### src/rtl/execute_multiply.sv
// -----------------------------------------------------------------------------
// execute_multiply
//
// Iterative 32x32 integer multiplier for the execute stage. It is the
// counterpart of execute_divide and uses the same enable/done handshake.
// Supported operations:
//   op 0 : mullw   low word of the signed product, with overflow flag
//   op 1 : mulhw   high word of the signed product
//   op 2 : mulhwu  high word of the unsigned product
//   op 3 : reserved, treated as mulhwu
//
// Signed operations multiply the operand magnitudes without sign. The sign is
// applied once, in FIX, by negating the 64-bit product.
//
// Parameters:
//   BITS_PER_CYCLE  multiplier bits retired per RUN cycle (1, 2, 4 or 8)
//
// Ports:
//   clk     in   1   clock, all state changes on posedge
//   reset   in   1   asynchronous, active-low reset
//   enable  in   1   request; held high until done is seen, then dropped
//   op      in   2   operation select (see above)
//   in_a    in   32  multiplicand, sampled only in IDLE when enable=1
//   in_b    in   32  multiplier, sampled only in IDLE when enable=1
//   done    out  1   result valid, high only in DONE
//   out     out  32  result word, valid while done=1
//   ov      out  1   mullw overflow, valid while done=1
//
// Optional feature macro:
//   EXECUTE_MULTIPLY_EARLY_OUT_EN  leave RUN as soon as the remaining
//   multiplier is zero. Results are unchanged; only latency shrinks.
// -----------------------------------------------------------------------------
module execute_multiply #(
  parameter int BITS_PER_CYCLE = 2
) (
  input  logic        clk,
  input  logic        reset,
  input  logic        enable,
  input  logic [1:0]  op,
  input  logic [31:0] in_a,
  input  logic [31:0] in_b,
  output logic        done,
  output logic [31:0] out,
  output logic        ov
);

  localparam int BPC = BITS_PER_CYCLE;
  localparam int N   = 32 / BPC;
  // One extra bit so the counter can run from N-1 down past zero. A set MSB
  // means every iteration has been retired.
  localparam int CW  = $clog2(N) + 1;

  typedef enum logic [1:0] {IDLE, RUN, FIX, DONE} state_t;

  state_t        state_q;
  logic [1:0]    op_q;
  logic          neg_q;
  logic [31:0]   mcand_q;
  logic [31:0]   mplier_q;
  logic [63:0]   acc_q;
  logic [CW-1:0] cnt_q;
  logic          done_q;
  logic [31:0]   out_q;
  logic          ov_q;

  logic          signedOp_d;
  logic [31:0]   magA_d;
  logic [31:0]   magB_d;
  logic [CW-1:0] iterIdx_d;
  logic [5:0]    shiftAmt_d;
  logic [63:0]   partial_d;
  logic [63:0]   acc_d;
  logic [63:0]   prod_d;
  logic          runExit_d;

  // Magnitudes of the incoming operands. For signed ops, 0x80000000 negates to
  // itself, which is the correct unsigned magnitude.
  assign signedOp_d = (op == 2'd0) || (op == 2'd1);
  assign magA_d     = (signedOp_d && in_a[31]) ? (32'd0 - in_a) : in_a;
  assign magB_d     = (signedOp_d && in_b[31]) ? (32'd0 - in_b) : in_b;

  // The iteration index counts up while the counter counts down. It places
  // the partial product at the weight of the multiplier bits being retired.
  assign iterIdx_d  = CW'(N - 1) - cnt_q;
  assign shiftAmt_d = 6'(iterIdx_d) * 6'(BPC);
  assign partial_d  = ({32'd0, mcand_q} * {{(64 - BPC){1'b0}}, mplier_q[BPC-1:0]})
                      << shiftAmt_d;
  assign acc_d      = acc_q + partial_d;

  // Apply the sign only once, after the unsigned product is complete.
  assign prod_d     = neg_q ? (64'd0 - acc_q) : acc_q;

`ifdef EXECUTE_MULTIPLY_EARLY_OUT_EN
  // Once the remaining multiplier bits are zero, later iterations add only
  // zero, so the accumulator already holds the final product.
  assign runExit_d = cnt_q[CW-1] || (mplier_q == 32'd0);
`else
  assign runExit_d = cnt_q[CW-1];
`endif

  // Sequencer and datapath registers. An abort (enable low in RUN or FIX)
  // returns to IDLE without touching done/out/ov. IDLE reloads every working
  // register, so a stale partial product cannot leak into the next operation.
  always_ff @(posedge clk or negedge reset) begin
    if (!reset) begin
      state_q  <= IDLE;
      op_q     <= 2'd0;
      neg_q    <= 1'b0;
      mcand_q  <= 32'd0;
      mplier_q <= 32'd0;
      acc_q    <= 64'd0;
      cnt_q    <= '0;
      done_q   <= 1'b0;
      out_q    <= 32'd0;
      ov_q     <= 1'b0;
    end else begin
      case (state_q)
        IDLE: begin
          if (enable) begin
            op_q     <= op;
            neg_q    <= signedOp_d && (in_a[31] ^ in_b[31]);
            mcand_q  <= magA_d;
            mplier_q <= magB_d;
            acc_q    <= 64'd0;
            cnt_q    <= CW'(N - 1);
            state_q  <= RUN;
          end
        end
        RUN: begin
          if (!enable) begin
            state_q <= IDLE;
          end else if (runExit_d) begin
            state_q <= FIX;
          end else begin
            acc_q    <= acc_d;
            mplier_q <= mplier_q >> BPC;
            cnt_q    <= cnt_q - CW'(1);
          end
        end
        FIX: begin
          if (!enable) begin
            state_q <= IDLE;
          end else begin
            out_q   <= (op_q == 2'd0) ? prod_d[31:0] : prod_d[63:32];
            ov_q    <= (op_q == 2'd0) && (prod_d[63:32] != {32{prod_d[31]}});
            done_q  <= 1'b1;
            state_q <= DONE;
          end
        end
        DONE: begin
          if (!enable) begin
            done_q  <= 1'b0;
            state_q <= IDLE;
          end
        end
        default: state_q <= IDLE;
      endcase
    end
  end

  assign done = done_q;
  assign out  = out_q;
  assign ov   = ov_q;

endmodule
### config.mk
export PLATFORM = asap7
export DESIGN_NAME = execute_multiply
export DESIGN_NICKNAME = d
export VERILOG_FILES = /design/src/rtl/execute_multiply.sv
export SDC_FILE = /design/constraint.sdc
export NUM_CORES = 1
export LEC_CHECK = 0
export BUFFER_PORTS_ARGS = -buffer_cell BUFx4_ASAP7_75t_R
export CORE_ASPECT_RATIO = 1.4
export CORE_MARGIN = 1
export CORE_UTILIZATION = 45
export CORNER = BC
export DETAILED_ROUTE_END_ITERATION = 7
export PLACE_DENSITY = 0.61
export RECOVER_POWER = 50
export SLEW_MARGIN = 40
export SYNTH_ARGS = -nofsm -noshare
export SYNTH_HDL_FRONTEND = slang
export SYNTH_SLANG_ARGS = --single-unit
### constraint.sdc
# times in ps, capacitances in fF
create_clock -name clk -period 1904 [get_ports clk]
set_input_delay 190.4 -clock clk [delete_from_list [all_inputs] [get_ports clk]]
set_output_delay 190.4 -clock clk [all_outputs]
set_load 2 [all_outputs]
==> flow_summary.json <==
{
  "finalClockSkew_ps": 19.2,
  "overflow": 0,
  "power_mw": 1.36,
  "post-route-drc-count": 0,
  "hold_viol": 0,
  "ctsResizeCount": 0,
  "vias": 32700,
  "yosysWarnings": 1,
  "crit_fanout": 67,
  "yosysUniqueCellTypes": 59,
  "clock_sinks": 172,
  "grt_pass1_wl_mm": 16.6,
  "io_pins": 103,
  "cts_made_buffers": 17,
  "cts_root_buf": "BUFx8",
  "place_area_sq_um": 410,
  "wl_per_cell_microns": 3.02,
  "holdCritPathClass": "reg -> reg",
  "place_congestion": 0.665,
  "cp_cell_sequence": "BUFx6f, NOR2x1, FAx1, NOR3x1, AO221x1, NAND2x1, AO32x1, OAI21x1, XNOR2x2, AOI211x1, AO32x1, AO32x1, OR3x2, XNOR2x1, OR5x1, OR5x1, AND3x2, OA221x2, OA211x2, XNOR2x1, OAI21x1, AO21x2",
  "status": "complete, no violations",
  "rsz0062_at_grt": "false",
  "ctsHoldBuffers": 0,
  "postCtsSetupBuffers": 0,
  "via_per_inst": 8.78,
  "fmax_mhz": 1210,
  "row_count": 130,
  "whs_ps": 38.6,
  "yosysSeqAreaShare_pct": 16.4,
  "fin_crit_sh_pct": 43.4,
  "syn_area_sq_um": 398,
  "cpMaxStageDelayCell": "AO32x1",
  "setup_viol": 0,
  "grt_use_total_pct": 13.0,
  "peakVddDrop_v": 0.00120,
  "dp.final_hpwl_mm": 9.22,
  "grt_max_degree": 83,
  "path_class": "reg -> reg",
  "ys_ff_latch": 172,
  "drt-total-wl_mm": 11.2,
  "final_net_count": 3456,
  "die_y_microns": 37.2,
  "drt_iter0_markers": 926,
  "cts_tree": "built",
  "die_area_sq_um": 1010,
  "dr_wl_m3_mm": 5.96,
  "core_area_sq_um": 881,
  "cpPeakStageDelay_ps": 69,
  "drv_cap": 0,
  "path_clk_slew_ps": 12,
  "setup_slack_ps": 1078,
  "critPathLaunchType": "flip-flop",
  "drv_slew": 0,
  "cts_buffer_depth": 2,
  "power_density_nw_per_um2": 3270,
  "clock_latency_ps": 77,
  "max_slew_margin_pct": 25.6,
  "layout-drive-gt1-share_pct": 34.9,
  "drt-m2-wl_mm": 3.82,
  "first_global_vias": 28800,
  "period_minus_slack_ps": 826,
  "antenna_cells": 0,
  "wl_m4_microns": 732,
  "synthArstFlopShare_pct": 100,
  "dp_slack_ps": 1113,
  "io_buffers": 102,
  "syn_to_final_growth_pct": 4.87,
  "path_common_cell": "AO32x1",
  "p_leak_nw": 273,
  "htree_levels": 4,
  "floorplan.initialDensity_pct": 45.2,
  "firstDrtPassIters": 4,
  "syn_area_per_cell_sq_um": 0.121,
  "synthFlopType": "DFFASRHQNx1",
  "syn_inst": 3292,
  "antenna_left": 0,
  "tightest_slew_ps": 238,
  "worst_ep_required_time_ps": 1951,
  "arrival_ps": 873,
  "die_w_microns": 27.1,
  "end_kind": "flip-flop",
  "finalSetupTns_ps": 0,
  "final_area_sq_um": 418
}
cell usage after synthesis (all sizes together), types with 3 or more instances:
cell,number,area (sq um)
AND4,76,7.84
OA31,37,8.09
XOR2,62,9.94
AO32,33,3.85
BUF,231,18.8
INV,182,8.02
AO22,46,6.05
OA222,5,0.875
AO211,11,2.57
NOR2,167,14.7
OR5,21,2.45
AND5,20,2.51
OR2,102,8.92
NAND2,223,19.6
OA21,186,19.0
OR4,95,9.74
AOI221,22,4.49
OA211,108,12.6
OAI22,20,2.92
OA22,7,1.02
NOR3,27,4.33
AOI21,139,16.2
OR3,168,14.8
AO222,3,0.525
NAND3,33,5.29
AND2,184,16.1
AO31,38,8.86
OAI21,95,11.1
AND3,188,16.5
AOI22,24,3.50
AOI211,25,4.37
MAJ,35,4.59
XNOR2,202,32.5
DFFASRHQN,172,65.2
AO221,41,5.98
AO21,240,21.0
OA33,17,2.48
worst max-delay path, delay by kind of cell, from the launching register on:
family / cells / cell delay (ps)
AOI/OAI and AO/OA: 10 / 320
and+or+nand+nor: 7 / 196
xor gates and xnor gates: 3 / 72
adders and majority gates: 1 / 60
DFF: 1 / 42
buffers and inverters: 1 / 24
cells in the final DEF, fill, tap and decap left out, types with 108 or more instances in the layout:
cell type and count:
AOI21x1 139, OR3x1 161, NOR2x1 166, AND2x2 184, AO21x1 238, NAND2x1 222
AND3x1 185, TIEHIx1 172, XNOR2x2 193, OA21x2 186, OA211x2 108, DFFASRHQNx1 172
INVx1 179
area by class of cell:
type | instances | area [sq um]
Tie cell | 172 | 7.52
Clock buffer | 18 | 5.38
Timing Repair Buffer | 134 | 13.9
Inverter | 182 | 8.02
Clock inverter | 14 | 1.97
Multi-Input combinational cell | 2706 | 306
Fill cell | 4634 | 463
Tap cell | 326 | 9.51
Sequential cell | 172 | 65.2
worst paths after layout:
kind / startpoint / endpoint / slack (ps) / cells past startpoint
worst min-delay path: mplier_q[30] / mplier_q[30] / 39 / 1
worst max register to register: mplier_q[1] / acc_q[63] / 1078 / 22
max in group asynchronous: reset / out[27] / 1554 / 3
worst min register to register: mplier_q[30] / mplier_q[30] / 39 / 1
min in group asynchronous: reset / acc_q[62] / 148 / 1
worst max-delay path: mplier_q[1] / acc_q[63] / 1078 / 22
routing by layer:
layer / GRT usage, % / part of all wire, %
M7: 0.137 / 0.12
M5: 5.64 / 6.2
M6: 0.0433 / 0.036
M2: 26.6 / 34
M4: 2.13 / 6.5
M3: 28.6 / 53
registers in the layout, summed over array words and instances (netlist names):
register	cells
done	1
ov	1
mcand_q	32
acc_q	64
out	32
cnt_q	5
neg_q	1
mplier_q	32
state_q	2
op_q	2
power by group:
part | internal, mW | total (mW) | switching (mW)
registers | 0.149 | 0.209 | 0.0602
logic | 0.472 | 1.00 | 0.529
clock network | 0.0885 | 0.155 | 0.0664
total | 0.709 | 1.36 | 0.655
logic make-up after synthesis:
family / after synthesis / synth area share, %
simple gates: 1304 / 30.8
compound gates: 1101 / 34.2
buf+inv: 413 / 6.73
xor+xnor: 264 / 10.7
flops: 172 / 16.4
fa+ha+maj: 37 / 1.25
other cells: 1 / 0.0110
stage by stage:
stage | std cells | utilization, %
2_1_floorplan | 3463 | -
3_3_place_gp | 3682 | 46.4
3_5_place_dp | 3686 | 46.5
4_1_cts | 3718 | 47.3
5_1_grt | 3724 | 47.4
6_report | 3724 | 47.4
(Power assumes the default switching activity.)
